$ cat src/rtl/piso_pkg.sv
// Shared types and constants for the parallel-in/serial-out shifter.
package piso_pkg;

  typedef enum logic {
    IDLE  = 1'b0,
    SHIFT = 1'b1
  } state_e;

  localparam logic MODE_ONESHOT = 1'b0;
  localparam logic MODE_CIRC    = 1'b1;

endpackage

$ cat src/rtl/piso_serializer_if.sv
// Word-load handshake and serial output bundle of the PISO shifter.
interface piso_serializer_if #(
  parameter int unsigned WIDTH = 7
);

  logic             mode;
  logic             in_valid;
  logic             in_ready;
  logic [WIDTH-1:0] datain;
  logic             dataout;
  logic             out_valid;
  logic             frame_start;
  logic             done;

  // Producer side: offers words, observes the serial stream.
  modport master (
    output mode, in_valid, datain,
    input  in_ready, dataout, out_valid, frame_start, done
  );

  // Shifter side.
  modport slave (
    input  mode, in_valid, datain,
    output in_ready, dataout, out_valid, frame_start, done
  );

endinterface

$ cat src/rtl/shift_bit_counter.sv
// Bit position within the current frame; saturates at LIMIT and only returns
// to zero through an explicit clear.
module shift_bit_counter #(
  parameter int unsigned CNT_W = 3,
  parameter int unsigned LIMIT = 6
) (
  input  logic             clk,
  input  logic             rst,
  input  logic             clear,
  input  logic             enable,
  output logic [CNT_W-1:0] count,
  output logic             at_limit
);

  logic [CNT_W-1:0] count_q;

  assign count    = count_q;
  assign at_limit = (count_q == CNT_W'(LIMIT));

  // Clear wins over enable; the count holds once it reaches LIMIT.
  always_ff @(posedge clk) begin
    if (!rst) begin
      count_q <= '0;
    end else if (clear) begin
      count_q <= '0;
    end else if (enable && !at_limit) begin
      count_q <= count_q + CNT_W'(1);
    end
  end

endmodule

$ cat src/rtl/piso_serializer.sv
// Parametrised parallel-in/serial-out shifter with valid/ready word loading,
// gap-free back-to-back framing and an optional circular repeat mode.
module piso_serializer
  import piso_pkg::*;
#(
  parameter int unsigned WIDTH     = 7,
  parameter bit          MSB_FIRST = 1'b1,
  parameter int unsigned CNT_W     = $clog2(WIDTH)
) (
  input logic               clk,
  input logic               rst,
  piso_serializer_if.slave  bus
);

  state_e           state_q;
  logic [WIDTH-1:0] shift_q;
  logic [WIDTH-1:0] shift_d;
  logic [WIDTH-1:0] shadow_q;
  logic             mode_q;
  logic             dataout_q;
  logic             out_valid_q;
  logic             frame_start_q;
  logic             done_q;

  logic [CNT_W-1:0] count;
  logic             at_limit;
  logic             in_ready;
  logic             accept;
  logic             shifting;
  logic             head;

  // A new word can only enter while idle or on the last bit of a frame.
  assign shifting = (state_q == SHIFT);
  assign in_ready = (state_q == IDLE) || (shifting && at_limit);
  assign accept   = bus.in_valid && in_ready;
  assign head     = MSB_FIRST ? shift_q[WIDTH-1] : shift_q[0];

  // Next contents of the shift register after one bit leaves the head.
  always_comb begin
    shift_d = shift_q;
    if (MSB_FIRST) begin
      shift_d = {shift_q[WIDTH-2:0], 1'b0};
    end else begin
      shift_d = {1'b0, shift_q[WIDTH-1:1]};
    end
  end

  // Counter restarts whenever a frame (re)starts or the block sits idle.
  shift_bit_counter #(
    .CNT_W (CNT_W),
    .LIMIT (WIDTH - 1)
  ) u_cnt (
    .clk      (clk),
    .rst      (rst),
    .clear    (in_ready),
    .enable   (shifting),
    .count    (count),
    .at_limit (at_limit)
  );

  // Framing FSM, shift/shadow registers and registered serial outputs.
  always_ff @(posedge clk) begin
    if (!rst) begin
      state_q       <= IDLE;
      shift_q       <= '0;
      shadow_q      <= '0;
      mode_q        <= MODE_ONESHOT;
      dataout_q     <= 1'b0;
      out_valid_q   <= 1'b0;
      frame_start_q <= 1'b0;
      done_q        <= 1'b0;
    end else begin
      out_valid_q   <= shifting;
      dataout_q     <= shifting && head;
      frame_start_q <= shifting && (count == '0);
      done_q        <= shifting && at_limit;

      if (accept) begin
        shift_q  <= bus.datain;
        shadow_q <= bus.datain;
        mode_q   <= bus.mode;
        state_q  <= SHIFT;
      end else if (shifting) begin
        if (!at_limit) begin
          shift_q <= shift_d;
        end else if (mode_q == MODE_CIRC) begin
          shift_q <= shadow_q;
        end else begin
          state_q <= IDLE;
        end
      end
    end
  end

  assign bus.in_ready    = in_ready;
  assign bus.dataout     = dataout_q;
  assign bus.out_valid   = out_valid_q;
  assign bus.frame_start = frame_start_q;
  assign bus.done        = done_q;

endmodule

$ cat src/flat_wrapper.sv
// flat-port wrapper written by rule: the top's interface ports become plain ports
module piso_serializer_flat import piso_pkg::*;
#(
  parameter int unsigned WIDTH     = 7,
  parameter bit          MSB_FIRST = 1'b1,
  parameter int unsigned CNT_W     = $clog2(WIDTH)
)
  (clk, rst, bus_mode, bus_in_valid, bus_datain, bus_in_ready, bus_dataout, bus_out_valid, bus_frame_start, bus_done);
  piso_serializer_if #(.WIDTH(WIDTH)) bus_i ();
  input logic clk;
  input logic rst;
  input wire logic [$bits(bus_i.mode)-1:0] bus_mode;
  input wire logic [$bits(bus_i.in_valid)-1:0] bus_in_valid;
  input wire logic [$bits(bus_i.datain)-1:0] bus_datain;
  output wire logic [$bits(bus_i.in_ready)-1:0] bus_in_ready;
  output wire logic [$bits(bus_i.dataout)-1:0] bus_dataout;
  output wire logic [$bits(bus_i.out_valid)-1:0] bus_out_valid;
  output wire logic [$bits(bus_i.frame_start)-1:0] bus_frame_start;
  output wire logic [$bits(bus_i.done)-1:0] bus_done;
  assign bus_i.mode = bus_mode;
  assign bus_i.in_valid = bus_in_valid;
  assign bus_i.datain = bus_datain;
  assign bus_in_ready = bus_i.in_ready;
  assign bus_dataout = bus_i.dataout;
  assign bus_out_valid = bus_i.out_valid;
  assign bus_frame_start = bus_i.frame_start;
  assign bus_done = bus_i.done;
  piso_serializer #(.WIDTH(WIDTH), .MSB_FIRST(MSB_FIRST), .CNT_W(CNT_W)) u_core (.clk(clk), .rst(rst), .bus(bus_i));
endmodule
$ cat config.mk
export PLATFORM = ihp-sg13g2
export DESIGN_NAME = piso_serializer_flat
export DESIGN_NICKNAME = d
export VERILOG_FILES = /design/src/rtl/piso_pkg.sv /design/src/rtl/piso_serializer_if.sv /design/src/rtl/shift_bit_counter.sv /design/src/rtl/piso_serializer.sv /design/src/flat_wrapper.sv
export SDC_FILE = /design/constraint.sdc
export NUM_CORES = 1
export LEC_CHECK = 0
export BUFFER_PORTS_ARGS = -buffer_cell sg13g2_buf_2
export CELL_PAD_IN_SITES_DETAIL_PLACEMENT = 0
export CELL_PAD_IN_SITES_GLOBAL_PLACEMENT = 1
export CORE_MARGIN = 20
export CORE_UTILIZATION = 44
export DETAILED_ROUTE_END_ITERATION = 12
export PLACE_DENSITY_LB_ADDON = 0.12
export SYNTH_ARGS = -nofsm -noshare
export SYNTH_HDL_FRONTEND = slang
export SYNTH_SLANG_ARGS = --single-unit
$ cat constraint.sdc
create_clock -name clk -period 1.45 [get_ports clk]
set_input_delay 0.0725 -clock clk [delete_from_list [all_inputs] [get_ports clk]]
set_output_delay 0.0725 -clock clk [all_outputs]
set_load 0.01 [all_outputs]
==> results of run 1 <==
## worst reg2reg max path: stages, from the launching register on
cell and delay, ps:
sg13g2_dfrbpq_1 260, sg13g2_nand3b_1 250, sg13g2_a21oi_2 160, sg13g2_buf_1 200, sg13g2_mux2_1 200, sg13g2_o21ai_1 100
## cell families (layout without fill, tap and decap cells)
| kind of cell | Yosys count | in the layout | share of synthesized area (%) |
|---|---|---|---|
| flops | 23 | 23 | 55.4 |
| mux | 6 | 6 | 5.35 |
| buf+inv | 19 | 45 | 5.98 |
| simple gates | 45 | 45 | 19.8 |
| compound gates | 27 | 27 | 13.1 |
| other cells | 1 | 23 | 0.357 |
## stage by stage
stage | cell area (µm²) | hold slack [ps]
6_report | 2410 | 23.8
5_1_grt | 2410 | 12.0
4_1_cts | 2410 | 18.2
3_5_place_dp | 2360 | 245
3_3_place_gp | 2360 | 246
2_1_floorplan | 2190 | 178
## state kept, by name, indices dropped and copies added (netlist names)
| signal | cells |
|---|---|
| u_core.bus.dataout | 1 |
| u_core.bus.done | 1 |
| u_core.bus.frame_start | 1 |
| u_core.bus.out_valid | 1 |
| u_core.mode_q | 1 |
| u_core.shadow_q | 7 |
| u_core.shift_q | 7 |
| u_core.shifting | 1 |
| u_core.u_cnt.count | 3 |
## how the worst max path moves through the flow
stage	to	slack [ps]	cells past startpoint
global route	u_core.shift_q[5]	40	5
CTS	u_core.shift_q[1]	150	5
floorplan	u_core.shift_q[1]	410	5
detailed placement	u_core.shift_q[1]	180	5
global placement	u_core.shift_q[1]	230	5
finish	u_core.shift_q[1]	150	5
## where the power goes
group          switching (mW)  internal, mW
registers              0.0105         0.887
clock network           0.137        0.0713
logic                  0.0534        0.0464
total                   0.201          1.00
## layout by cell type (no fill, tap or decap), types with 4 or more instances in the layout
master            n
sg13g2_a21oi_1   11
sg13g2_a22oi_1    6
sg13g2_buf_1     11
sg13g2_buf_2     20
sg13g2_dfrbpq_1  23
sg13g2_inv_1     14
sg13g2_mux2_1     6
sg13g2_nand2_1   10
sg13g2_nand2b_1   9
sg13g2_nand4_1    6
sg13g2_nor2b_1    9
sg13g2_nor3_1     4
sg13g2_o21ai_1    8
sg13g2_tiehi     23
## area by class of cell
type | instances | area [µm²]
Inverter | 13 | 70.8
Fill cell | 251 | 1940
Sequential cell | 23 | 1130
Clock buffer | 5 | 45.4
Timing Repair Buffer | 26 | 216
Clock inverter | 1 | 5.44
Tie cell | 23 | 167
Multi-Input combinational cell | 78 | 778
## routing by layer
metal   vias up  track usage, %  share of wire (%)
Metal1      503               -                  -
Metal2      391            12.0                 54
Metal3       20            7.45                 44
Metal4        6               0                1.1
Metal5        -               0               0.35
==> impl_metrics.xml, run 1 <==
<?xml version="1.0" encoding="UTF-8"?>
<metrics>
  <group name="status">
    <metric name="status" unit="">complete, no violations</metric>
  </group>
  <group name="floorplanning">
    <metric name="top_level_ports" unit="">16</metric>
    <metric name="nWellTaps" unit="">0</metric>
    <metric name="floorplan.die.width" unit="µm">108</metric>
    <metric name="fp.dieArea" unit="µm²">11700</metric>
    <metric name="core_region_area" unit="µm²">4350</metric>
    <metric name="initial_utilization" unit="%">46.8</metric>
    <metric name="die-height" unit="µm">108</metric>
    <metric name="std_cell_rows" unit="">17</metric>
  </group>
  <group name="pwr">
    <metric name="irDropWorstVdd" unit="µV">2720</metric>
    <metric name="total_power" unit="mW">1.21</metric>
    <metric name="power_density_of_the_placed_cells" unit="nW/µm²">501</metric>
    <metric name="p_leak" unit="nW">128</metric>
  </group>
  <group name="clock_tree">
    <metric name="path_clk_slew" unit="ps">70</metric>
    <metric name="clock_latency" unit="ps">210</metric>
    <metric name="postCtsResizedCells" unit="">0</metric>
    <metric name="tritoncts" unit="">built</metric>
    <metric name="cts_max_path_buffers" unit="">2</metric>
    <metric name="buffer_type_at_the_clock_tree_root" unit="">sg13g2_buf_2</metric>
    <metric name="cts_inserted_buffers" unit="">5</metric>
    <metric name="postCtsHoldBufs" unit="">0</metric>
    <metric name="cts_max_level" unit="">2</metric>
    <metric name="post-cts-setup-buffer-count" unit="">0</metric>
    <metric name="cts_sinks" unit="">23</metric>
  </group>
  <group name="synthesis">
    <metric name="yosysWarnings" unit="">1</metric>
    <metric name="syn_avg_cell_area" unit="µm²">16.8</metric>
    <metric name="yosysSeqAreaShare" unit="%">55.4</metric>
    <metric name="postSynthCellCount" unit="">121</metric>
    <metric name="synth.largest_area_cell" unit="">sg13g2_dfrbpq_1</metric>
    <metric name="ys_dominant_reg_cell" unit="">sg13g2_dfrbpq_1</metric>
    <metric name="syn-cell-area" unit="µm²">2030</metric>
    <metric name="yosysMostFrequentCell" unit="">sg13g2_dfrbpq_1</metric>
    <metric name="synth_top_area_share" unit="%">55.4</metric>
    <metric name="yosys-top-cells-area" unit="">sg13g2_dfrbpq_1, sg13g2_mux2_1, sg13g2_a21oi_1</metric>
    <metric name="ys_ff_latch" unit="">23</metric>
    <metric name="ys_types" unit="">21</metric>
    <metric name="synth_common_cells" unit="">sg13g2_dfrbpq_1, sg13g2_inv_1, sg13g2_a21oi_1, sg13g2_nand2_1</metric>
  </group>
  <group name="cells_and_area">
    <metric name="finalNetCount" unit="">181</metric>
    <metric name="layout.cells.non_filler" unit="">169</metric>
    <metric name="area_delta_synth_final" unit="%">18.5</metric>
    <metric name="final_core_util" unit="%">55.4</metric>
    <metric name="antenna_cells" unit="">0</metric>
    <metric name="drive_above_1_share" unit="%">12.4</metric>
  </group>
  <group name="flow_run">
    <metric name="max-cap-violations" unit="">0</metric>
  </group>
  <group name="worst_hold_path">
    <metric name="min-delay-path-class" unit="">in -&gt; reg</metric>
    <metric name="hold_path_cells" unit="">3</metric>
    <metric name="hold_end" unit="">u_core.mode_q</metric>
    <metric name="worstHoldStart" unit="">bus_mode</metric>
  </group>
  <group name="sta">
    <metric name="setup_repair_after_global_routing_missed_its_margin" unit="">false</metric>
    <metric name="fin_setup_tns" unit="ps">0</metric>
    <metric name="fin_worst_skew" unit="ps">4.11</metric>
    <metric name="drv_fanout" unit="">0</metric>
    <metric name="tightestPinTransition" unit="ps">399</metric>
    <metric name="period_minus_slack" unit="ps">1300</metric>
    <metric name="slew_headroom" unit="%">84.1</metric>
    <metric name="final-setup-viol-count" unit="">0</metric>
    <metric name="final-hold-violation-count" unit="">0</metric>
    <metric name="final.period_utilization" unit="%">89.8</metric>
    <metric name="maxSlewViolCount" unit="">0</metric>
    <metric name="setup_ws" unit="ps">148</metric>
    <metric name="timing.fmax" unit="MHz">768</metric>
  </group>
  <group name="critical_path">
    <metric name="required" unit="ps">1520</metric>
    <metric name="worstSetupStartpoint" unit="">u_core.u_cnt.count[1]</metric>
    <metric name="timing.critical_path.slowest_cell_delay" unit="ps">260</metric>
    <metric name="critical_path_sink_type" unit="">flip-flop</metric>
    <metric name="crit_slowest_cell" unit="">sg13g2_dfrbpq_1</metric>
    <metric name="cp_max_fo" unit="">8</metric>
    <metric name="worst-path-buf-inv" unit="">1</metric>
    <metric name="ff2ff_path_depth" unit="">5</metric>
    <metric name="worstSetupStartpointType" unit="">flip-flop</metric>
    <metric name="arrival" unit="ps">1370</metric>
    <metric name="critical_path.reg2reg.startpoint" unit="">u_core.u_cnt.count[1]</metric>
    <metric name="worstPathCellList" unit="">nand3b_1, a21oi_2, buf_1, mux2_1, o21ai_1</metric>
    <metric name="crit-reg2reg-capture" unit="">u_core.shift_q[1]</metric>
    <metric name="rrSetupSlack" unit="ps">150</metric>
    <metric name="crit_type" unit="">reg -&gt; reg</metric>
    <metric name="critical_path_s_top_delay_family" unit="">flip-flops</metric>
  </group>
  <group name="global_routing">
    <metric name="global_router_s_overall_resource_usage" unit="%">4.73</metric>
    <metric name="number_of_antenna_violations_at_the_first_check_in_global_routing" unit="">0</metric>
    <metric name="grt_max_degree" unit="">9</metric>
    <metric name="grt_overflow" unit="">0</metric>
    <metric name="vias_in_the_first_global_route" unit="">986</metric>
    <metric name="grt_pass1_wl" unit="µm">5800</metric>
  </group>
  <group name="placed_design">
    <metric name="hpwl_detailed" unit="µm">2600</metric>
    <metric name="place.port_buffers" unit="">15</metric>
    <metric name="placed_cells_incl_taps" unit="">163</metric>
    <metric name="gpl.final_weighted_congestion" unit="">0.473</metric>
    <metric name="preCtsSetupSlack" unit="ps">183</metric>
  </group>
  <group name="drt">
    <metric name="routed-via-count" unit="">920</metric>
    <metric name="route.detailed.drc" unit="">0</metric>
    <metric name="route.metal3.wl" unit="µm">1530</metric>
    <metric name="drt-pass1-iter-count" unit="">4</metric>
    <metric name="wl_per_cell" unit="µm">20.5</metric>
    <metric name="wl_metal4" unit="µm">39</metric>
    <metric name="drt-total-wl" unit="µm">3470</metric>
    <metric name="vias_per_cell" unit="">5.44</metric>
    <metric name="initialDrtViolationCount" unit="">61</metric>
    <metric name="drtAntennaViolNets" unit="">0</metric>
    <metric name="detail_route.wirelength.metal2" unit="µm">1890</metric>
  </group>
</metrics>
No activity file was read; power rests on OpenSTA's default activity.
==> run 2, diff against run 1 <==
Settings changed: ABC_AREA from default to 1, CORE_MARGIN 20 to 25.
==> run 2 against run 1 <==
- synthesized cell count grew 5.0%
- clock-buffer cell count is the same
- non-clock buffer count shrank 5
- core utilization shrank 0.73 points
- clock power is essentially flat
- critical path type unchanged
- largest cell class unchanged
==> impl_metrics.xml, run 2 <==
<?xml version="1.0" encoding="UTF-8"?>
<metrics>
  <group name="clock_tree">
    <metric name="path_clk_slew" unit="ps">70</metric>
    <metric name="cts_max_level" unit="">2</metric>
    <metric name="clock_latency" unit="ps">200</metric>
    <metric name="postCtsHoldBufs" unit="">0</metric>
    <metric name="cts_inserted_buffers" unit="">5</metric>
    <metric name="tritoncts" unit="">built</metric>
    <metric name="postCtsResizedCells" unit="">0</metric>
    <metric name="cts_sinks" unit="">23</metric>
    <metric name="post-cts-setup-buffer-count" unit="">0</metric>
    <metric name="buffer_type_at_the_clock_tree_root" unit="">sg13g2_buf_2</metric>
    <metric name="cts_max_path_buffers" unit="">2</metric>
  </group>
  <group name="cells_and_area">
    <metric name="layout.cells.non_filler" unit="">173</metric>
    <metric name="most-common-layout-cells" unit="">sg13g2_nand2_1, sg13g2_dfrbpq_1, sg13g2_tiehi</metric>
    <metric name="layout.cells.most_common" unit="">sg13g2_nand2_1</metric>
    <metric name="drive_above_1_share" unit="%">15.6</metric>
    <metric name="area_delta_synth_final" unit="%">17.1</metric>
    <metric name="finalNetCount" unit="">185</metric>
    <metric name="antenna_cells" unit="">0</metric>
    <metric name="fillCellCount" unit="">264</metric>
    <metric name="final_core_util" unit="%">54.7</metric>
  </group>
  <group name="worst_hold_path">
    <metric name="hold_path_cells" unit="">3</metric>
    <metric name="min-delay-path-class" unit="">in -&gt; reg</metric>
  </group>
  <group name="critical_path">
    <metric name="crit_slowest_cell" unit="">sg13g2_dfrbpq_1</metric>
    <metric name="critPathMostFrequentCell" unit="">sg13g2_nor2_1</metric>
    <metric name="worstPathCellList" unit="">inv_4, nor2b_2, nor2_1, nor2_2, inv_2, buf_1, nand2_1, nor2_1, nor2_1</metric>
    <metric name="worst-path-buf-inv" unit="">3</metric>
    <metric name="worstSetupStartpointType" unit="">flip-flop</metric>
    <metric name="critical_path_sink_type" unit="">flip-flop</metric>
    <metric name="required" unit="ps">1550</metric>
    <metric name="cp_num_cells" unit="">9</metric>
    <metric name="timing.critical_path.slowest_cell_delay" unit="ps">270</metric>
    <metric name="ff2ff_path_depth" unit="">9</metric>
    <metric name="critical_path_s_top_delay_family" unit="">simple AND/OR/NAND/NOR gates</metric>
    <metric name="arrival" unit="ps">1160</metric>
    <metric name="cp_max_fo" unit="">8</metric>
    <metric name="crit_type" unit="">reg -&gt; reg</metric>
  </group>
  <group name="synthesis">
    <metric name="synth_top_area_share" unit="%">56.3</metric>
    <metric name="ys_types" unit="">22</metric>
    <metric name="yosysSeqAreaShare" unit="%">56.3</metric>
    <metric name="syn_avg_cell_area" unit="µm²">15.8</metric>
    <metric name="ys_ff_latch" unit="">23</metric>
    <metric name="synth_common_cells" unit="">sg13g2_nand2_1, sg13g2_dfrbpq_1, sg13g2_nor2_1, sg13g2_a21oi_1, sg13g2_nand3_1</metric>
    <metric name="synth.largest_area_cell" unit="">sg13g2_dfrbpq_1</metric>
    <metric name="syn-cell-area" unit="µm²">2000</metric>
    <metric name="yosysWarnings" unit="">1</metric>
    <metric name="postSynthCellCount" unit="">127</metric>
    <metric name="ys_dominant_reg_cell" unit="">sg13g2_dfrbpq_1</metric>
    <metric name="yosys-top-cells-area" unit="">sg13g2_dfrbpq_1, sg13g2_nand2_1, sg13g2_a21oi_1</metric>
    <metric name="yosysMostFrequentCell" unit="">sg13g2_nand2_1</metric>
  </group>
  <group name="drt">
    <metric name="top_signal_layer_used" unit="">Metal4</metric>
    <metric name="routed-via-count" unit="">878</metric>
    <metric name="drt-pass1-iter-count" unit="">4</metric>
    <metric name="route.detailed.drc" unit="">0</metric>
    <metric name="initialDrtViolationCount" unit="">30</metric>
    <metric name="route.metal3.wl" unit="µm">1510</metric>
    <metric name="drt-total-wl" unit="µm">3520</metric>
    <metric name="wl_metal4" unit="µm">35</metric>
    <metric name="wl_per_cell" unit="µm">20.3</metric>
    <metric name="detail_route.wirelength.metal2" unit="µm">1970</metric>
    <metric name="vias_per_cell" unit="">5.08</metric>
    <metric name="drtAntennaViolNets" unit="">0</metric>
  </group>
  <group name="floorplanning">
    <metric name="nWellTaps" unit="">0</metric>
    <metric name="std_cell_rows" unit="">17</metric>
    <metric name="core_region_area" unit="µm²">4290</metric>
    <metric name="die-height" unit="µm">117</metric>
    <metric name="initial_utilization" unit="%">46.7</metric>
    <metric name="fp.dieArea" unit="µm²">13800</metric>
    <metric name="top_level_ports" unit="">16</metric>
    <metric name="floorplan.die.width" unit="µm">117</metric>
  </group>
  <group name="placed_design">
    <metric name="hpwl_detailed" unit="µm">2810</metric>
    <metric name="place.port_buffers" unit="">15</metric>
    <metric name="placed_cells_incl_taps" unit="">167</metric>
    <metric name="gpl.final_weighted_congestion" unit="">0.501</metric>
  </group>
  <group name="sta">
    <metric name="drv_fanout" unit="">0</metric>
    <metric name="maxSlewViolCount" unit="">0</metric>
    <metric name="period_minus_slack" unit="ps">1070</metric>
    <metric name="final-hold-violation-count" unit="">0</metric>
    <metric name="slew_headroom" unit="%">93.3</metric>
    <metric name="fin_setup_tns" unit="ps">0</metric>
    <metric name="setup_repair_after_global_routing_missed_its_margin" unit="">false</metric>
    <metric name="tightestPinTransition" unit="ps">167</metric>
    <metric name="final-setup-viol-count" unit="">0</metric>
    <metric name="final.period_utilization" unit="%">73.7</metric>
    <metric name="timing.fmax" unit="MHz">936</metric>
    <metric name="fin_worst_skew" unit="ps">9.76</metric>
  </group>
  <group name="global_routing">
    <metric name="vias_in_the_first_global_route" unit="">950</metric>
    <metric name="grt_pass1_wl" unit="µm">5730</metric>
    <metric name="grt_max_degree" unit="">9</metric>
    <metric name="global_router_s_overall_resource_usage" unit="%">3.82</metric>
    <metric name="grt_overflow" unit="">0</metric>
    <metric name="number_of_antenna_violations_at_the_first_check_in_global_routing" unit="">0</metric>
  </group>
  <group name="pwr">
    <metric name="p_leak" unit="nW">125</metric>
    <metric name="irDropWorstVdd" unit="µV">3200</metric>
    <metric name="power_density_of_the_placed_cells" unit="nW/µm²">520</metric>
  </group>
  <group name="flow_run">
    <metric name="max-cap-violations" unit="">0</metric>
  </group>
  <group name="status">
    <metric name="status" unit="">complete, no violations</metric>
  </group>
</metrics>
## run 2: changes by cell type in the layout (fill, tap and decap cells not counted), sizes merged, moves of 2 or more
| cell | delta |
|---|---|
| a21oi | +5 |
| a22oi | -6 |
| and2 | -2 |
| buf | -5 |
| inv | -4 |
| mux2 | -6 |
| nand2 | +20 |
| nand2b | -8 |
| nand3 | +7 |
| nand4 | -6 |
| nor2 | +18 |
| nor2b | -4 |
| nor3 | -3 |
| o21ai | -2 |
## run 2: cell families after synthesis
family	Yosys count	synth area share, %
other	1	0.363
AO/OA/AOI/OAI	23	10.4
XOR/XNOR	1	0.725
flip-flops	23	56.3
AND/OR/NAND/NOR	67	27.0
buffers and inverters	12	5.17
## run 2: layout make-up
type / instances / area (µm²) / area share [%]
Multi-Input combinational cell: 91 / 764 / 32.6
Tie cell: 23 / 167 / 7.12
Clock buffer: 5 / 45.4 / 1.93
Sequential cell: 23 / 1130 / 48.1
Timing Repair Buffer: 21 / 180 / 7.66
Clock inverter: 1 / 5.44 / 0.232
Inverter: 9 / 56.2 / 2.40
## run 2: per-layer routing
| metal | global-route usage (%) | vias to the layer above |
|---|---|---|
| Metal1 | - | 495 |
| Metal2 | 9.70 | 373 |
| Metal3 | 6.01 | 10 |
| Metal4 | 0 | 0 |
| Metal5 | 0 | - |
## run 2: worst paths after layout
path,end,start,slack [ps]
worst max register to register,u_core.shift_q[4],u_core.u_cnt.count[0],380
worst min-delay path,u_core.mode_q,rst,70
worst max-delay path,u_core.shift_q[4],u_core.u_cnt.count[0],380
worst min register to register,u_core.bus.dataout,u_core.shift_q[6],290
## run 2: metrics by stage
stage               cell area [µm²]  setup WS (ps)  total power, mW  hold slack (ps)
floorplan                      2160            529            0.995              203
global placement               2290            414             1.03              271
detailed placement             2290            394             1.03              275
CTS                            2340            377             1.22             64.0
global route                   2340            234             1.27             55.0
finish                         2340            382             1.22             70.8
## run 2: worst register-to-register path, delay by kind of cell, from the launching register on
family        cells  stage delay (ps)
flops             1              270
simple gates      6              440
buf+inv           3              270
## run 2: power breakdown
group          internal (mW)  switching, mW
sequential             0.896         0.0133
clock                 0.0713          0.134
combinational         0.0407         0.0630
==> run 3, diff against run 2 <==
Settings changed: ABC_AREA 1 to 0, CORE_UTILIZATION 44 to 40.
Clock period 1.45 ns to 0.85 ns, I/O delays scaled along.
==> run 3 against run 2 <==
- the flow now finishes with violations (setup timing)
- sequential share of layout area decreased by 7.4 points
- cell area is 19% higher
- core utilization grew 3.3 points
- combinational power rose by 130%
- final cell count increased by 8.7%
- non-clock buffer count increased by 22
- via count is 6.9% higher
- worst hold slack lost 58 ps
- critical endpoint is now u_core.shift_q[2]
- largest cell class unchanged
- highest routed layer unchanged
==> impl_metrics.xml, run 3 (synthesis gave the netlist of run 1 again) <==
<?xml version="1.0" encoding="UTF-8"?>
<metrics>
  <group name="pwr">
    <metric name="power_density_of_the_placed_cells" unit="nW/µm²">822</metric>
    <metric name="total_power" unit="mW">2.29</metric>
    <metric name="p_leak" unit="nW">143</metric>
    <metric name="irDropWorstVdd" unit="µV">6000</metric>
  </group>
  <group name="clock_tree">
    <metric name="cts_sinks" unit="">23</metric>
    <metric name="cts_max_level" unit="">2</metric>
    <metric name="cts_inserted_buffers" unit="">5</metric>
    <metric name="clock_latency" unit="ps">200</metric>
    <metric name="cts_max_path_buffers" unit="">2</metric>
    <metric name="tritoncts" unit="">built</metric>
    <metric name="buffer_type_at_the_clock_tree_root" unit="">sg13g2_buf_4</metric>
    <metric name="path_clk_slew" unit="ps">50</metric>
  </group>
  <group name="sta">
    <metric name="final.period_utilization" unit="%">122</metric>
    <metric name="tightestPinTransition" unit="ps">181</metric>
    <metric name="setup_repair_after_global_routing_missed_its_margin" unit="">true</metric>
    <metric name="final-hold-violation-count" unit="">0</metric>
    <metric name="maxSlewViolCount" unit="">0</metric>
    <metric name="setup_ws" unit="ps">-183</metric>
    <metric name="slew_headroom" unit="%">92.8</metric>
    <metric name="fin_setup_tns" unit="ps">-2130</metric>
    <metric name="timing.fmax" unit="MHz">968</metric>
    <metric name="final-setup-viol-count" unit="">17</metric>
    <metric name="fin_worst_skew" unit="ps">7.91</metric>
    <metric name="period_minus_slack" unit="ps">1030</metric>
    <metric name="drv_fanout" unit="">0</metric>
    <metric name="whs" unit="ps">13.0</metric>
  </group>
  <group name="floorplanning">
    <metric name="nWellTaps" unit="">0</metric>
    <metric name="top_level_ports" unit="">16</metric>
    <metric name="die-height" unit="µm">121</metric>
    <metric name="std_cell_rows" unit="">18</metric>
    <metric name="core_region_area" unit="µm²">4800</metric>
    <metric name="fp.dieArea" unit="µm²">14700</metric>
    <metric name="floorplan.die.width" unit="µm">121</metric>
    <metric name="initial_utilization" unit="%">42.4</metric>
  </group>
  <group name="placed_design">
    <metric name="gpl.final_weighted_congestion" unit="">0.513</metric>
    <metric name="place.port_buffers" unit="">15</metric>
    <metric name="hpwl_detailed" unit="µm">2720</metric>
    <metric name="cell_area_after_placement" unit="µm²">2470</metric>
  </group>
  <group name="drt">
    <metric name="wl_metal4" unit="µm">68</metric>
    <metric name="route.metal3.wl" unit="µm">1580</metric>
    <metric name="initialDrtViolationCount" unit="">50</metric>
    <metric name="vias_per_cell" unit="">4.99</metric>
    <metric name="drt-pass1-iter-count" unit="">4</metric>
    <metric name="routed-via-count" unit="">939</metric>
    <metric name="drtAntennaViolNets" unit="">0</metric>
    <metric name="route.detailed.drc" unit="">0</metric>
    <metric name="drt-total-wl" unit="µm">3700</metric>
    <metric name="wl_per_cell" unit="µm">19.7</metric>
    <metric name="detail_route.wirelength.metal2" unit="µm">2060</metric>
  </group>
  <group name="critical_path">
    <metric name="crit_type" unit="">reg -&gt; reg</metric>
    <metric name="ff2ff_path_depth" unit="">5</metric>
    <metric name="required" unit="ps">920</metric>
    <metric name="critical_path_sink_type" unit="">flip-flop</metric>
    <metric name="crit-reg2reg-capture" unit="">u_core.shift_q[2]</metric>
    <metric name="worstSetupStartpointType" unit="">flip-flop</metric>
    <metric name="cp_max_fo" unit="">8</metric>
    <metric name="critical_path.reg2reg.startpoint" unit="">u_core.u_cnt.count[0]</metric>
    <metric name="arrival" unit="ps">1100</metric>
    <metric name="rrSetupSlack" unit="ps">-180</metric>
  </group>
  <group name="cells_and_area">
    <metric name="antenna_cells" unit="">0</metric>
    <metric name="drive_above_1_share" unit="%">27.7</metric>
    <metric name="final_core_util" unit="%">58.0</metric>
    <metric name="fillCellCount" unit="">261</metric>
    <metric name="most-common-layout-cells" unit="">sg13g2_buf_2, sg13g2_tiehi, sg13g2_dfrbpq_1</metric>
    <metric name="area_delta_synth_final" unit="%">36.9</metric>
    <metric name="finalNetCount" unit="">198</metric>
    <metric name="design_area" unit="µm²">2790</metric>
  </group>
  <group name="global_routing">
    <metric name="vias_in_the_first_global_route" unit="">970</metric>
    <metric name="grt_max_degree" unit="">9</metric>
    <metric name="grt_overflow" unit="">0</metric>
    <metric name="global_router_s_overall_resource_usage" unit="%">3.88</metric>
    <metric name="number_of_antenna_violations_at_the_first_check_in_global_routing" unit="">0</metric>
    <metric name="grt_pass1_wl" unit="µm">5970</metric>
  </group>
  <group name="worst_hold_path">
    <metric name="hold_path_cells" unit="">3</metric>
    <metric name="hold_end" unit="">u_core.shadow_q[2]</metric>
    <metric name="min-delay-path-class" unit="">in -&gt; reg</metric>
    <metric name="worstHoldStart" unit="">bus_datain[2]</metric>
  </group>
  <group name="status">
    <metric name="status" unit="">finished, violations left</metric>
    <metric name="violated_checks" unit="">setup timing</metric>
  </group>
  <group name="flow_run">
    <metric name="max-cap-violations" unit="">0</metric>
  </group>
</metrics>
run 3: cell types whose count changed in the layout (fill, tap and decap cells not counted), sizes merged, moves of 5 or more:
cell and change:
nand2b +8, a22oi +6, nor2 -18, a21oi -5, mux2 +6, nand2 -20, nand3 -7, buf +23
nand4 +6
run 3: metal layers:
layer / global-route usage (%) / part of all wire, %
Metal3: 5.71 / 43
Metal2: 10.3 / 56
Metal4: 0 / 1.8
Metal5: 0 / 0
run 3: worst max-delay path, cell delays in order (launching register included):
cell	delay, ps
sg13g2_dfrbpq_2	190
sg13g2_nand3b_1	180
sg13g2_a21oi_2	150
sg13g2_buf_8	130
sg13g2_mux2_1	160
sg13g2_o21ai_1	90
run 3: layout make-up:
class | instances | area (µm²) | share of cell area [%]
Clock buffer | 7 | 87.1 | 3.13
Multi-Input combinational cell | 78 | 840 | 30.2
Inverter | 13 | 70.8 | 2.54
Timing Repair Buffer | 43 | 483 | 17.3
Sequential cell | 23 | 1130 | 40.7
Clock inverter | 1 | 5.44 | 0.195
Tie cell | 23 | 167 | 5.99
run 3: how the worst max path moves through the flow:
| stage | start | to | slack, ps | cells after the start |
|---|---|---|---|---|
| final | u_core.u_cnt.count[0] | u_core.shift_q[2] | -180 | 5 |
| after global routing | u_core.u_cnt.count[0] | u_core.shift_q[0] | -260 | 6 |
| after CTS | u_core.u_cnt.count[0] | u_core.shift_q[2] | -170 | 5 |
| after detailed placement | u_core.u_cnt.count[0] | u_core.shift_q[2] | -170 | 5 |
| after global placement | u_core.u_cnt.count[0] | u_core.shift_q[2] | -150 | 5 |
| after floorplan | u_core.u_cnt.count[1] | u_core.shift_q[0] | -130 | 5 |
run 3: repair_timing:
| action | in CTS | in global routing |
|---|---|---|
| hold buffers | 0 | 1 |
| setup buffers | 7 | 0 |
| setup endpoints to repair | 17 | 18 |
| pin swaps | 5 | 8 |
| resized for setup | 8 | 22 |
| hold endpoints to repair | 0 | 1 |
run 3: where the power goes:
part | internal, mW | switching, mW
registers | 1.52 | 0.0174
clock network | 0.247 | 0.266
logic | 0.129 | 0.107
run 3: metrics by stage:
stage / cells / setup WS [ps]
floorplan: 143 / -129
global placement: 175 / -153
detailed placement: 175 / -172
CTS: 189 / -173
global route: 188 / -264
finish: 188 / -183
